[src/rtl/timer_counter_dev_pkg.sv]
// Shared definitions for the memory-mapped timer/counter devices: base
// addresses, register word offsets, CTRL field layout, MODE encodings and
// the FSM state encoding.
package timer_counter_dev_pkg;

  // Device base addresses, also used by the M-stage address checker
  localparam logic [31:0] TC0_BASE = 32'h0000_7F00;
  localparam logic [31:0] TC1_BASE = 32'h0000_7F10;

  // Register word offsets, expressed as addr[3:2]
  localparam logic [1:0] OFF_CTRL   = 2'd0;  // +0x0
  localparam logic [1:0] OFF_PRESET = 2'd1;  // +0x4
  localparam logic [1:0] OFF_COUNT  = 2'd2;  // +0x8
  localparam logic [1:0] OFF_RSVD   = 2'd3;  // +0xC, reads zero

  // CTRL bit positions
  localparam int CTRL_EN_BIT   = 0;
  localparam int CTRL_MODE_LSB = 1;
  localparam int CTRL_IM_BIT   = 3;
  localparam int CTRL_W        = 4;

  // MODE encodings; 2'b1x behaves as one-shot
  localparam logic [1:0] MODE_ONESHOT = 2'b00;
  localparam logic [1:0] MODE_AUTO    = 2'b01;

  // Stored CTRL bits, MSB first so the packed value matches the register layout
  typedef struct packed {
    logic       im;
    logic [1:0] mode;
    logic       en;
  } tc_ctrl_t;

  typedef enum logic [1:0] {
    ST_IDLE = 2'd0,
    ST_LOAD = 2'd1,
    ST_CNT  = 2'd2,
    ST_INT  = 2'd3
  } tc_state_e;

  // True when a byte address falls inside the 16-byte window at base
  function automatic logic tc_hit(input logic [31:0] addr, input logic [31:0] base);
    return addr[31:4] == base[31:4];
  endfunction

endpackage

[src/rtl/timer_counter_dev.sv]
// Timer/counter peripheral: CTRL/PRESET/COUNT word registers, a four-state
// count-down FSM and a combinational read mux. Counts PRESET down to zero and
// flags an interrupt, either once (one-shot) or periodically (auto-reload).
module timer_counter_dev
  import timer_counter_dev_pkg::*;
#(
  parameter logic [31:0] BASE_ADDR = TC0_BASE,
  parameter int          CNT_W     = 32
) (
  input  logic        clk,
  input  logic        reset,
  input  logic [31:0] addr,
  input  logic        we,
  input  logic [31:0] wdata,
  output logic [31:0] rdata,
  output logic        irq
);

  tc_ctrl_t           ctrl;
  logic [CNT_W-1:0]   preset;
  logic [CNT_W-1:0]   count;
  tc_state_e          state;
  logic               irq_flag;

  logic sel;
  logic wr_ctrl;
  logic wr_preset;

  assign sel       = tc_hit(addr, BASE_ADDR);
  assign wr_ctrl   = we & sel & (addr[3:2] == OFF_CTRL);
  assign wr_preset = we & sel & (addr[3:2] == OFF_PRESET);

  // Byte-lane bits and upper write-data bits have no storage behind them
  logic unused_bits;
  assign unused_bits = ^{addr[1:0], wdata};

  // PRESET register: only the CPU writes it
  // NOTE: sequential state always uses non-blocking (<=) so every flop samples
  // pre-edge values, independent of block ordering.
  always_ff @(posedge clk or negedge reset) begin
    if (!reset) begin
      preset <= '0;
    end else if (wr_preset) begin
      preset <= wdata[CNT_W-1:0];
    end
  end

  // Count-down FSM together with CTRL, COUNT and the interrupt flag
  always_ff @(posedge clk or negedge reset) begin
    if (!reset) begin
      state    <= ST_IDLE;
      ctrl     <= '0;
      count    <= '0;
      irq_flag <= 1'b0;
    end else begin
      case (state)
        ST_IDLE: begin
          if (ctrl.en) state <= ST_LOAD;
        end
        ST_LOAD: begin
          count <= preset;
          state <= ST_CNT;
        end
        ST_CNT: begin
          if (!ctrl.en) begin
            state <= ST_IDLE;
          end else if (count > CNT_W'(1)) begin
            count <= count - CNT_W'(1);
          end else begin
            count    <= '0;
            irq_flag <= 1'b1;
            state    <= ST_INT;
          end
        end
        ST_INT: begin
          if (ctrl.mode == MODE_AUTO) begin
            irq_flag <= 1'b0;
          end else begin
            ctrl.en <= 1'b0;
          end
          state <= ST_IDLE;
        end
        default: state <= ST_IDLE;
      endcase

      // NOTE: the CPU write is placed after the FSM so its non-blocking
      // assignments land last and win over any same-cycle FSM update.
      if (wr_ctrl) begin
        ctrl     <= tc_ctrl_t'(wdata[CTRL_W-1:0]);
        irq_flag <= 1'b0;
      end
    end
  end

  // Read mux, decoded from the word offset only
  // NOTE: rdata gets a default first so no path through the case infers a latch.
  always_comb begin
    rdata = '0;
    case (addr[3:2])
      OFF_CTRL:   rdata = {{(32-CTRL_W){1'b0}}, ctrl};
      OFF_PRESET: rdata = 32'(preset);
      OFF_COUNT:  rdata = 32'(count);
      default:    rdata = '0;
    endcase
  end

  // Masking gates the output only; the flag itself is untouched by IM
  assign irq = irq_flag & ctrl.im;

endmodule

[config.mk]
export PLATFORM = asap7
export DESIGN_NAME = timer_counter_dev
export DESIGN_NICKNAME = d
export VERILOG_FILES = /design/src/rtl/timer_counter_dev_pkg.sv /design/src/rtl/timer_counter_dev.sv
export SDC_FILE = /design/constraint.sdc
export NUM_CORES = 1
export LEC_CHECK = 0
export BUFFER_PORTS_ARGS = -buffer_cell BUFx3_ASAP7_75t_R
export CORE_AREA = 1 1 10.9 13.5
export CORNER = TC
export CTS_CLUSTER_SIZE = 28
export DETAILED_ROUTE_END_ITERATION = 16
export DIE_AREA = 0 0 11.9 14.5
export PLACE_DENSITY_LB_ADDON = 0.05
export SLEW_MARGIN = 25
export SYNTH_ARGS = -nofsm -noshare
export SYNTH_HDL_FRONTEND = slang
export SYNTH_SLANG_ARGS = --single-unit
[constraint.sdc]
# times in ps, capacitances in fF
create_clock -name clk -period 590 [get_ports clk]
set_input_delay 88.5 -clock clk [delete_from_list [all_inputs] [get_ports clk]]
set_output_delay 88.5 -clock clk [all_outputs]
set_load 2 [all_outputs]
==> results.tsv, run 1 <==
metric	value	unit
# rows	46	
Post-CTS Resized	0	
slew of the pin with the lowest slew margin	201.1	ps
worst setup path start	state[1]	
CP top delay family	simple AND/OR/NAND/NOR gates	
DR iter-0 viols	164	
wire length on M3	988	microns
Routed WL	1801	microns
Syn-to-layout area delta	17.67	%
number of global-route vias before repair	5904	
peak supply drop	0.9182	mV
Mapped Avg Cell Area	0.1307	sq um
DR WL/cell	2.291	microns
CP cell instances	INVx1 -> AND3x1 -> OA211x2 -> AO21x1 -> AO32x1	
HP Class	in2async	
WP buf/inv	1	
Avg Vias per Cell	7.973	
yosys warns	1	
max_cap viols	0	
register area	26.91	sq um
Fin Hold WS	14.76	ps
Root Driver	BUFx4	
WL M2	547	microns
fill count	669	
clock latency at the later pin of the worst-skew pair	63	ps
min cycle time layout	436.8	ps
buffers from clock root to sink, at most	2	
Worst setup SP type	flip-flop	
Power Density	2303	nW/um^2
ANT cells	0	
DPL Wire Length	1298	microns
DRC viols	0	
port bufs	97	
GRT Util Overall	0.1289	
Worst Setup End Kind	flip-flop	
top cell type's share of synthesized area	0.3677	
FFs w/ async S/R, synth	1.000	
Core Region	122.1	sq um
CP peak stage delay	125	ps
Final Slew Violations	0	
Final setup viols	0	
top-count cell post-synth	AO21x1	
RSZ-0062 raised after global routing	false	
Synth top cells by count	AO21x1 (74), DFFASRHQNx1 (71), AND4x1 (62)	
worst r2r src	state[1]	
Setup Skew	4.445	ps
Slowest cell on crit path	AND3x1	
register area share after synthesis	0.3677	
Setup Buffers After CTS	0	
die height	14.50	microns
final setup TNS	0	ps
top cells by area, synth	DFFASRHQNx1 (37%), AO21x1 (8.8%), AND4x1 (8.6%)	
synthesis-stage register bit count	71	
Synth Cell Area	73.21	sq um
Final Net Count	759	
Worst EP required	635	ps
Reg-to-Reg End	count[21]	
outcome	completed	
drt pass-1 iters	4	
Die Wd	11.90	microns
Critical Path AT	482	ps
cell taking the most area after synthesis	DFFASRHQNx1	
Post-synth top flop	DFFASRHQNx1	
first-pass GRT wire length	2836	microns
H-tree depth reported by CTS	3	
synth unique cells	31	
relative slew slack	0.3714	
DRT antenna net count	0	
full die area	172.6	sq um
pin count of the biggest net entering global routing	72	
CTS tree	done	
CTS Sinks	71	
cells on worst reg2reg path	5	
GPL Wtd Cong	0.5807	
M4 wire len	183	microns
initial core utilization	0.5997	
P_leak	80.67	nW
total CTS buffers	9	
Reg2Reg Setup Slack	153	ps
CP Max Fanout	24	
routed vias	6267	
IO Pins	100	
Hold Buf Count CTS	0	
Worst-path clk slew	22	ps
Max Clk Rate	2289	MHz
share of layout cells above drive strength 1	0.2680	
Mapped Cells	560	
Final Hold Viols	0	
critical path class	reg2reg	
Tcrit/Tclk final	0.7404	
final core utilization	0.7057	
area of the multi-input gates	38.75	sq um
grt ovf	0	
-- routing by layer --
layer	track usage	part of all wire	vias to the layer above
M2	0.2723	0.30	3453
M5	0.04105	0.046	0
M4	0.02903	0.10	80
M3	0.2818	0.55	485
M1	-	-	2249
M7	0	0	-
M6	0	0	0
-- per-stage QoR --
step	worst slack [ps]	cells	power, mW	area (sq um)
floorplan	228.7	630	0.08900	76.27
global placement	160.7	767	0.1026	83.34
detailed placement	166.1	771	0.1029	83.92
CTS	163.0	784	0.1961	85.50
global route	147.1	786	0.2039	86.14
finish	153.2	786	0.1984	86.14
-- kinds of logic (layout without fill, tap and decap cells) --
kind of cell	count (synthesis)	in the layout	share of synthesized area
compound gates	184	184	0.2846
flops	71	71	0.3677
other cells	1	71	0.0005975
simple gates	184	184	0.2448
buf+inv	120	184	0.1024
-- sequential cells by signal, summed over array words and instances (netlist names) --
register and flops:
preset 32, state 2, count 32, irq_flag 1, ctrl 4
-- cell type report --
cell class	instances	share of cell area
clock buffer	13	0.01828
inverter	60	0.03064
multi-input combinational	368	0.4499
sequential	71	0.3125
tap	92	0.03114
tie	71	0.03605
timing repair buffer	111	0.1215
-- report_power, final --
part	total, mW	switching, mW	internal, mW
Clock	0.0964	0.0475	0.0488
Combinational	0.0262	0.0147	0.0115
Sequential	0.0758	0.000000111	0.0758
Total	0.198	0.0622	0.136
-- worst reg2reg max path, stage by stage (launching register included) --
cell and delay (ps):
DFFASRHQNx1 92, INVx1 90, AND3x1 128, OA211x2 61, AO21x1 22, AO32x1 25
-- cell usage in the layout, fill, tap and decap left out, types with 15 or more instances in the layout --
master and count:
OAI22x1 34, AND2x2 20, OR3x1 25, DFFASRHQNx1 71
BUFx3 104, AO21x1 74, NAND2x1 26, AND4x1 62
TIEHIx1 71, INVx1 59, AO32x1 18, OA211x2 15
-- how the worst max path moves through the flow --
stage / slack [ps] / endpoint / cells after the start
final: 153 / count[21] / 5
after CTS: 163 / count[21] / 5
after floorplan: 229 / rdata[11] / 5
after detailed placement: 166 / count[28] / 5
after global placement: 161 / count[21] / 5
after global routing: 147 / count[21] / 5
No activity file was read; power rests on OpenSTA's default activity.
==> run 2, diff against run 1 <==
--- a/config.mk
+++ b/config.mk
@@ -6,11 +6,11 @@
 export NUM_CORES = 1
 export LEC_CHECK = 0
 export BUFFER_PORTS_ARGS = -buffer_cell BUFx3_ASAP7_75t_R
-export CORE_AREA = 1 1 10.9 13.5
+export CORE_AREA = 1 1 11.2 13.9
 export CORNER = TC
 export CTS_CLUSTER_SIZE = 28
 export DETAILED_ROUTE_END_ITERATION = 16
-export DIE_AREA = 0 0 11.9 14.5
+export DIE_AREA = 0 0 12.2 14.9
 export PLACE_DENSITY_LB_ADDON = 0.05
 export SLEW_MARGIN = 25
 export SYNTH_ARGS = -nofsm -noshare
==> constraint.sdc (replaced) <==
# times in ps, capacitances in fF
create_clock -name clk -period 460 [get_ports clk]
set_input_delay 69 -clock clk [delete_from_list [all_inputs] [get_ports clk]]
set_output_delay 69 -clock clk [all_outputs]
set_load 2 [all_outputs]
==> run 2 against run 1 <==
  * Via count is 1.3% lower
  * Routed wire length is 1.1% lower
  * Register-to-register slack worse by 65 ps
  * Critical path type unchanged
  * Critical path depth is 1 higher
  * Highest routed layer unchanged
  * Sequential share of layout area is 0.080 points higher
  * Sequential power is 28% higher
  * Maximum frequency is 18% higher
  * Setup slack worse by 65 ps
  * Hold slack better by 18 ps
  * Global-route usage is 1.0 points lower
  * Critical endpoint is now state[0]
  * Die area is 5.3% higher
==> results.tsv, run 2 (synthesis gave the netlist of run 1 again) <==
metric	value	unit	change
WP buf/inv	2		was 1
routed vias	6184		was 6267
max_cap viols	0		unchanged
Worst Setup End Kind	flip-flop		unchanged
peak supply drop	1.183	mV	was 0.9182 mV
Worst setup SP type	flip-flop		unchanged
Final Hold Viols	0		unchanged
HP Class	in2reg		was in2async
Switch Pwr	0.08055	mW	was 0.06222 mW
clock share of power	0.486		about the same
outcome	completed		unchanged
slew of the pin with the lowest slew margin	231.7	ps	was 201.1 ps
grt ovf	0		unchanged
pin count of the biggest net entering global routing	72		unchanged
Power Density	2920	nW/um^2	was 2303 nW/um^2
Max Clk Rate	2690	MHz	was 2289 MHz
CP top delay family	simple AND/OR/NAND/NOR gates		unchanged
DRT antenna net count	0		unchanged
GRT Util Overall	0.1189		was 0.1289
final setup TNS	0	ps	unchanged
# rows	47		was 46
commonest non-fill, non-tap cell in the layout	BUFx3		unchanged
Slowest cell on crit path	DFFASRHQNx1		was AND3x1
CP Max Fanout	23		was 24
P_leak	80.18	nW	was 80.67 nW
relative slew slack	0.2758		was 0.3714
share of layout cells above drive strength 1	0.2743		was 0.2680
clock latency at the later pin of the worst-skew pair	64	ps	was 63 ps
port bufs	97		unchanged
Hold Buf Count CTS	0		unchanged
CTS tree	done		unchanged
Worst EP required	506	ps	was 635 ps
Final setup viols	0		unchanged
Logic pwr share	0.127		was 0.132
buffers from clock root to sink, at most	2		unchanged
Fin Hold WS	32.98	ps	was 14.76 ps
commonest cells after routing, fill and taps aside	BUFx3 (113), AO21x1 (74), DFFASRHQNx1 (71), TIEHIx1 (71), AND4x1 (62)		was BUFx3 (104), AO21x1 (74), DFFASRHQNx1 (71), TIEHIx1 (71), AND4x1 (62)
CP cell instances	AND4x1 -> AND4x2 -> AOI21x1 -> BUFx3 -> OR3x1 -> INVx1		was INVx1 -> AND3x1 -> OA211x2 -> AO21x1 -> AO32x1
register share of total power	0.388		was 0.382
Routed WL	1782	microns	was 1801 microns
Final Slew Violations	0		unchanged
full die area	181.8	sq um	was 172.6 sq um
number of global-route vias before repair	5734		was 5904
Setup Buffers After CTS	0		unchanged
critical path class	reg2reg		unchanged
Post-CTS Resized	0		unchanged
P_int	0.1702	mW	was 0.1361 mW
min cycle time layout	371.8	ps	was 436.8 ps
Die Wd	12.20	microns	was 11.90 microns
Core Region	128.8	sq um	was 122.1 sq um
CTS Sinks	71		unchanged
H-tree depth reported by CTS	3		unchanged
Avg Vias per Cell	7.788		was 7.973
Tcrit/Tclk final	0.8082		was 0.7404
GPL Wtd Cong	0.5898		was 0.5807
Final Net Count	763		was 759
drt pass-1 iters	4		unchanged
die height	14.90	microns	was 14.50 microns
first-pass GRT wire length	2814	microns	was 2836 microns
Critical Path AT	418	ps	was 482 ps
Syn-to-layout area delta	17.37	%	was 17.67%
Root Driver	BUFx4		unchanged
total CTS buffers	9		unchanged
switching portion of total power	0.3211		was 0.3136
RSZ-0062 raised after global routing	false		unchanged
DR WL/cell	2.244	microns	was 2.291 microns
DR iter-0 viols	168		was 164
ANT cells	0		unchanged
Setup Skew	3.961	ps	was 4.445 ps
CP peak stage delay	84	ps	was 125 ps
Worst-path clk slew	22	ps	about the same
initial core utilization	0.5682		was 0.5997
DPL Wire Length	1278	microns	was 1298 microns
DRC viols	0		unchanged
biggest regs	count x32, preset x32, ctrl x4		unchanged
IO Pins	100		unchanged
## run 2: cell types whose count changed in the layout (fill, tap and decap cells not counted)
cell | before | now
BUFx10 | 2 | 1
BUFx2 | 1 | 4
BUFx3 | 104 | 113
BUFx6f | 5 | 2
BUFx16f | 2 | 0
## run 2: tightest hold or removal path: cells and delay by family
family          cells  cell delay, ps
compound gates      1              17
buf+inv             1              13
simple gates        1              14
## run 2: cell type report
type                       count  area [sq um]
clock buffer                  15         1.589
inverter                      60         2.639
fill                         765         42.91
multi-input combinational    368         38.75
tap                           94         2.741
sequential                    71         26.91
timing repair buffer         115         10.18
tie                           71         3.106
## run 2: path summary, 6_finish.rpt
kind | from | end | slack [ps] | cells past startpoint
worst max-delay path | count[19] | state[0] | 88 | 6
worst min-delay path | wdata[13] | preset[13] | 33 | 3
worst max register to register | count[19] | state[0] | 88 | 6
worst min register to register | preset[31] | count[31] | 62 | 1
max in group asynchronous | reset | preset[27] | 365 | 1
min in group asynchronous | reset | preset[12] | 37 | 1
## run 2: per-layer routing
metal / part of all wire / GRT usage / routed length [microns]
M6: 0 / 0 / 0
M5: 0.041 / 0.03630 / 73
M4: 0.099 / 0.02816 / 177
M3: 0.54 / 0.2603 / 963
M2: 0.32 / 0.2510 / 568
M7: 0 / 0 / 0
## run 2: power groups by stage
stage          Sequential, mW  Clock (mW)  Combinational, mW
2_1_floorplan           0.100           0             0.0137
3_3_place_gp            0.100           0             0.0312
3_5_place_dp            0.100           0             0.0316
4_1_cts                0.0973       0.122             0.0317
5_1_grt                0.0972       0.128             0.0334
6_report               0.0972       0.122             0.0317
## run 2: stage by stage
step	power [mW]	std cells	setup slack [ps]	util	cell area (sq um)
final	0.2509	794	88.24	0.6669	85.92
after global routing	0.2584	794	83.19	0.6669	85.92
after CTS	0.2506	794	95.68	0.6669	85.92
after detailed placement	0.1320	779	100.2	0.6546	84.33
after global placement	0.1317	777	102.4	0.6523	84.04
after floorplan	0.1141	630	137.7	-	76.27
==> run 3, diff against run 2 <==
--- a/config.mk
+++ b/config.mk
@@ -5,12 +5,13 @@
 export SDC_FILE = /design/constraint.sdc
 export NUM_CORES = 1
 export LEC_CHECK = 0
+export ABC_AREA = 1
 export BUFFER_PORTS_ARGS = -buffer_cell BUFx3_ASAP7_75t_R
-export CORE_AREA = 1 1 11.2 13.9
+export CORE_AREA = 1 1 11.9 14.8
 export CORNER = TC
 export CTS_CLUSTER_SIZE = 28
 export DETAILED_ROUTE_END_ITERATION = 16
-export DIE_AREA = 0 0 12.2 14.9
+export DIE_AREA = 0 0 12.9 15.8
 export PLACE_DENSITY_LB_ADDON = 0.05
 export SLEW_MARGIN = 25
 export SYNTH_ARGS = -nofsm -noshare
==> constraint.sdc (replaced) <==
# times in ps, capacitances in fF
create_clock -name clk -period 370 [get_ports clk]
set_input_delay 55.5 -clock clk [delete_from_list [all_inputs] [get_ports clk]]
set_output_delay 55.5 -clock clk [all_outputs]
set_load 2 [all_outputs]
==> run 3 against run 2 <==
  * Sequential cell count is the same
  * Sequential power is 24% higher
  * Clock-buffer cell count down 3
  * Critical path depth rose by 2
  * Design area increased by 18%
  * Die area rose by 12%
  * Utilization increased by 2.5 points
  * Synthesized cell count increased by 23%
  * Global-route usage decreased by 0.93 points
  * Register-to-register slack got worse by 34 ps
==> results.tsv, run 3 <==
metric	value	unit	change
Die Wd	12.90	microns	was 12.20 microns
DPL Wire Length	1348	microns	was 1278 microns
Synth top cells by count	NAND2x1 (119), NOR2x1 (107), INVx1 (101)		was AO21x1 (74), DFFASRHQNx1 (71), AND4x1 (62)
# rows	50		was 47
top-count cell post-synth	NAND2x1		was AO21x1
Hold Path Depth	3		unchanged
RSZ-0062 raised after global routing	false		unchanged
first-pass GRT wire length	2896	microns	was 2814 microns
grt ovf	0		unchanged
commonest cells after routing, fill and taps aside	NAND2x1 (119), NOR2x1 (107), BUFx3 (107)		was BUFx3 (113), AO21x1 (74), DFFASRHQNx1 (71), TIEHIx1 (71), AND4x1 (62)
DR iter-0 viols	93		was 168
Post-Layout Cell Count	961		was 794
DR WL/cell	1.850	microns	was 2.244 microns
Critical Path AT	362	ps	was 418 ps
H-tree depth reported by CTS	3		unchanged
final setup TNS	0	ps	unchanged
initial core utilization	0.5813		was 0.5682
post-route cell area	101.4	sq um	was 85.92 sq um
Post-synth top flop	DFFASRHQNx1		unchanged
Final Net Count	923		was 763
pin count of the biggest net entering global routing	72		unchanged
Worst EP required	416	ps	was 506 ps
DRT antenna net count	0		unchanged
Routed WL	1778	microns	was 1782 microns
fill count	911		was 765
Area after DPL	98.71	sq um	was 84.33 sq um
post-synthesis xor/xnor area fraction	0.02260		was 0
IO Pins	100		unchanged
P_int	0.2178	mW	was 0.1702 mW
Hold Buf Count CTS	0		unchanged
cell taking the most area after synthesis	DFFASRHQNx1		unchanged
largest family of logic cells by synthesized area	simple AND/OR/NAND/NOR gates		was compound AO/OA/AOI/OAI gates
slew of the pin with the lowest slew margin	108.4	ps	was 231.7 ps
placed insts	940		was 779
relative slew slack	0.6614		was 0.2758
synth unique cells	25		was 31
commonest non-fill, non-tap cell in the layout	NAND2x1		was BUFx3
CP peak stage delay	84	ps	about the same
Mapped Cells	689		was 560
Compound-Gate Fraction of Synth Area	0.2297		was 0.2846
hold_sp	wdata[15]		was wdata[13]
WP buf/inv	1		was 2
drt pass-1 iters	3		was 4
critical path class	reg2reg		unchanged
routed vias	6294		was 6184
Reg-to-Reg End	count[27]		was state[0]
P_leak	86.25	nW	was 80.18 nW
Worst-path clk slew	26	ps	was 22 ps
DRC viols	0		unchanged
hold endpoint	preset[15]		was preset[13]
clock latency at the later pin of the worst-skew pair	64	ps	about the same
worst r2r src	count[16]		was count[19]
switching portion of total power	0.3494		was 0.3211
number of global-route vias before repair	6404		was 5734
synthesis-stage register bit count	71		unchanged
die height	15.80	microns	was 14.90 microns
yosys warns	1		unchanged
port bufs	97		unchanged
Power Density	3304	nW/um^2	was 2920 nW/um^2
CP cell instances	NAND2x1 -> NOR2x2 -> NAND2x2 -> NOR2x1 -> AOI21x1 -> BUFx3 -> OAI21x1 -> AOI21x1		was AND4x1 -> AND4x2 -> AOI21x1 -> BUFx3 -> OR3x1 -> INVx1
Avg Vias per Cell	6.549		was 7.788
max_cap viols	0		unchanged
Core Region	146.5	sq um	was 128.8 sq um
Logic pwr share	0.148		was 0.127
Synth Cell Area	85.18	sq um	was 73.21 sq um
min cycle time layout	316.0	ps	was 371.8 ps
Slowest cell on crit path	DFFASRHQNx1		unchanged
Root Driver	BUFx4		unchanged
FFs w/ async S/R, synth	1.000		unchanged
Post-CTS Resized	0		unchanged
biggest regs	count x32, preset x32, ctrl x4		unchanged
outcome	completed		unchanged
cells on worst reg2reg path	8		was 6
Switch Pwr	0.1170	mW	was 0.08055 mW
Worst Setup End Kind	flip-flop		unchanged
total CTS buffers	9		unchanged
Final Slew Violations	0		unchanged
Final Hold Viols	0		unchanged
CTS Sinks	71		unchanged
share of layout cells above drive strength 1	0.2009		was 0.2743
GPL Wtd Cong	0.5730		was 0.5898
peak supply drop	1.953	mV	was 1.183 mV
register share of total power	0.360		was 0.388
Max Clk Rate	3165	MHz	was 2690 MHz
Mapped Avg Cell Area	0.1236	sq um	was 0.1307 sq um
register area share after synthesis	0.3160		was 0.3677
Setup Buffers After CTS	0		unchanged
Fin Hold WS	9.273	ps	was 32.98 ps
Setup Skew	5.067	ps	was 3.961 ps
post-synthesis adder-cell area fraction	0		unchanged
ANT cells	0		unchanged
top cell type's share of synthesized area	0.3160		was 0.3677
GRT Util Overall	0.1096		was 0.1189
Worst setup SP type	flip-flop		unchanged
Final setup viols	0		unchanged
HP Class	in2reg		unchanged
Tcrit/Tclk final	0.8541		was 0.8082
clock share of power	0.491		was 0.486
full die area	203.8	sq um	was 181.8 sq um
Syn-to-layout area delta	19.00	%	was 17.37%
CP dominant cell by count	AOI21x1		
buffers from clock root to sink, at most	2		unchanged
CP Max Fanout	18		was 23
post-synthesis simple-gate area fraction	0.3492		was 0.2448
CP top delay family	simple AND/OR/NAND/NOR gates		unchanged
top cells by area, synth	DFFASRHQNx1 (32%), NAND2x1 (12%), NOR2x1 (11%)		was DFFASRHQNx1 (37%), AO21x1 (8.8%), AND4x1 (8.6%)
Reg2Reg Setup Slack	54	ps	was 88 ps
CTS tree	done		unchanged
## run 3: cell count changes in the layout (fill, tap and decap cells not counted), moves of 41 or more
cell | before | now
INVx1 | 59 | 100
AND4x1 | 62 | 10
OAI21x1 | 9 | 56
NAND2x1 | 26 | 119
AO21x1 | 74 | 28
NOR2x1 | 14 | 107
## run 3: power groups by stage
stage	Sequential (mW)	Clock, mW	Combinational, mW
final	0.121	0.165	0.0496
after detailed placement	0.125	0	0.0465
after global routing	0.121	0.173	0.0519
after global placement	0.125	0	0.0458
after CTS	0.121	0.165	0.0465
after floorplan	0.125	0	0.0208
## run 3: worst max path at each step
stage	start	endpoint	slack, ps	cells past startpoint
after floorplan	count[16]	count[10]	85	8
after global placement	count[16]	count[28]	59	8
after detailed placement	count[16]	count[27]	57	8
after CTS	count[16]	count[28]	58	8
after global routing	count[16]	count[27]	43	8
final	count[16]	count[27]	54	8
## run 3: logic make-up (layout without fill, tap and decap cells)
kind of cell	after synthesis	after routing
other	1	71
buffers and inverters	132	234
XOR/XNOR	12	12
AO/OA/AOI/OAI	172	172
AND/OR/NAND/NOR	301	301
flip-flops	71	71
## run 3: layout make-up
class	count	area, sq um	share of cell area
multi-input cells	485	51.25	0.5056
inverters	101	4.432	0.04373
clock buffers	12	1.473	0.01453
repair buffers	117	10.95	0.1080
tie cells	71	3.106	0.03064
clock inverters	4	0.3208	0.003165
well taps	100	2.916	0.02877
flip-flops and latches	71	26.91	0.2655
## run 3: metrics by stage
step / worst slack [ps] / util / power, mW
floorplan: 85.49 / - / 0.1457
global placement: 59.25 / 0.6736 / 0.1707
detailed placement: 57.11 / 0.6736 / 0.1714
CTS: 57.53 / 0.6859 / 0.3318
global route: 42.97 / 0.6917 / 0.3457
finish: 54.00 / 0.6917 / 0.3349
## run 3: worst register-to-register path, stage delays in order (launching register included)
cell and delay [ps]:
DFFASRHQNx1 84, NAND2x1 38, NOR2x2 26, NAND2x2 20, NOR2x1 18, AOI21x1 17, BUFx3 51, OAI21x1 29
AOI21x1 16
## run 3: layer usage
layer / GRT usage / part of all wire / wire length (microns)
M7: 0 / 0 / 0
M6: 0 / 0 / 0
M5: 0.02731 / 0.034 / 61
M4: 0.02889 / 0.088 / 157
M3: 0.2488 / 0.55 / 972
M2: 0.2243 / 0.33 / 587
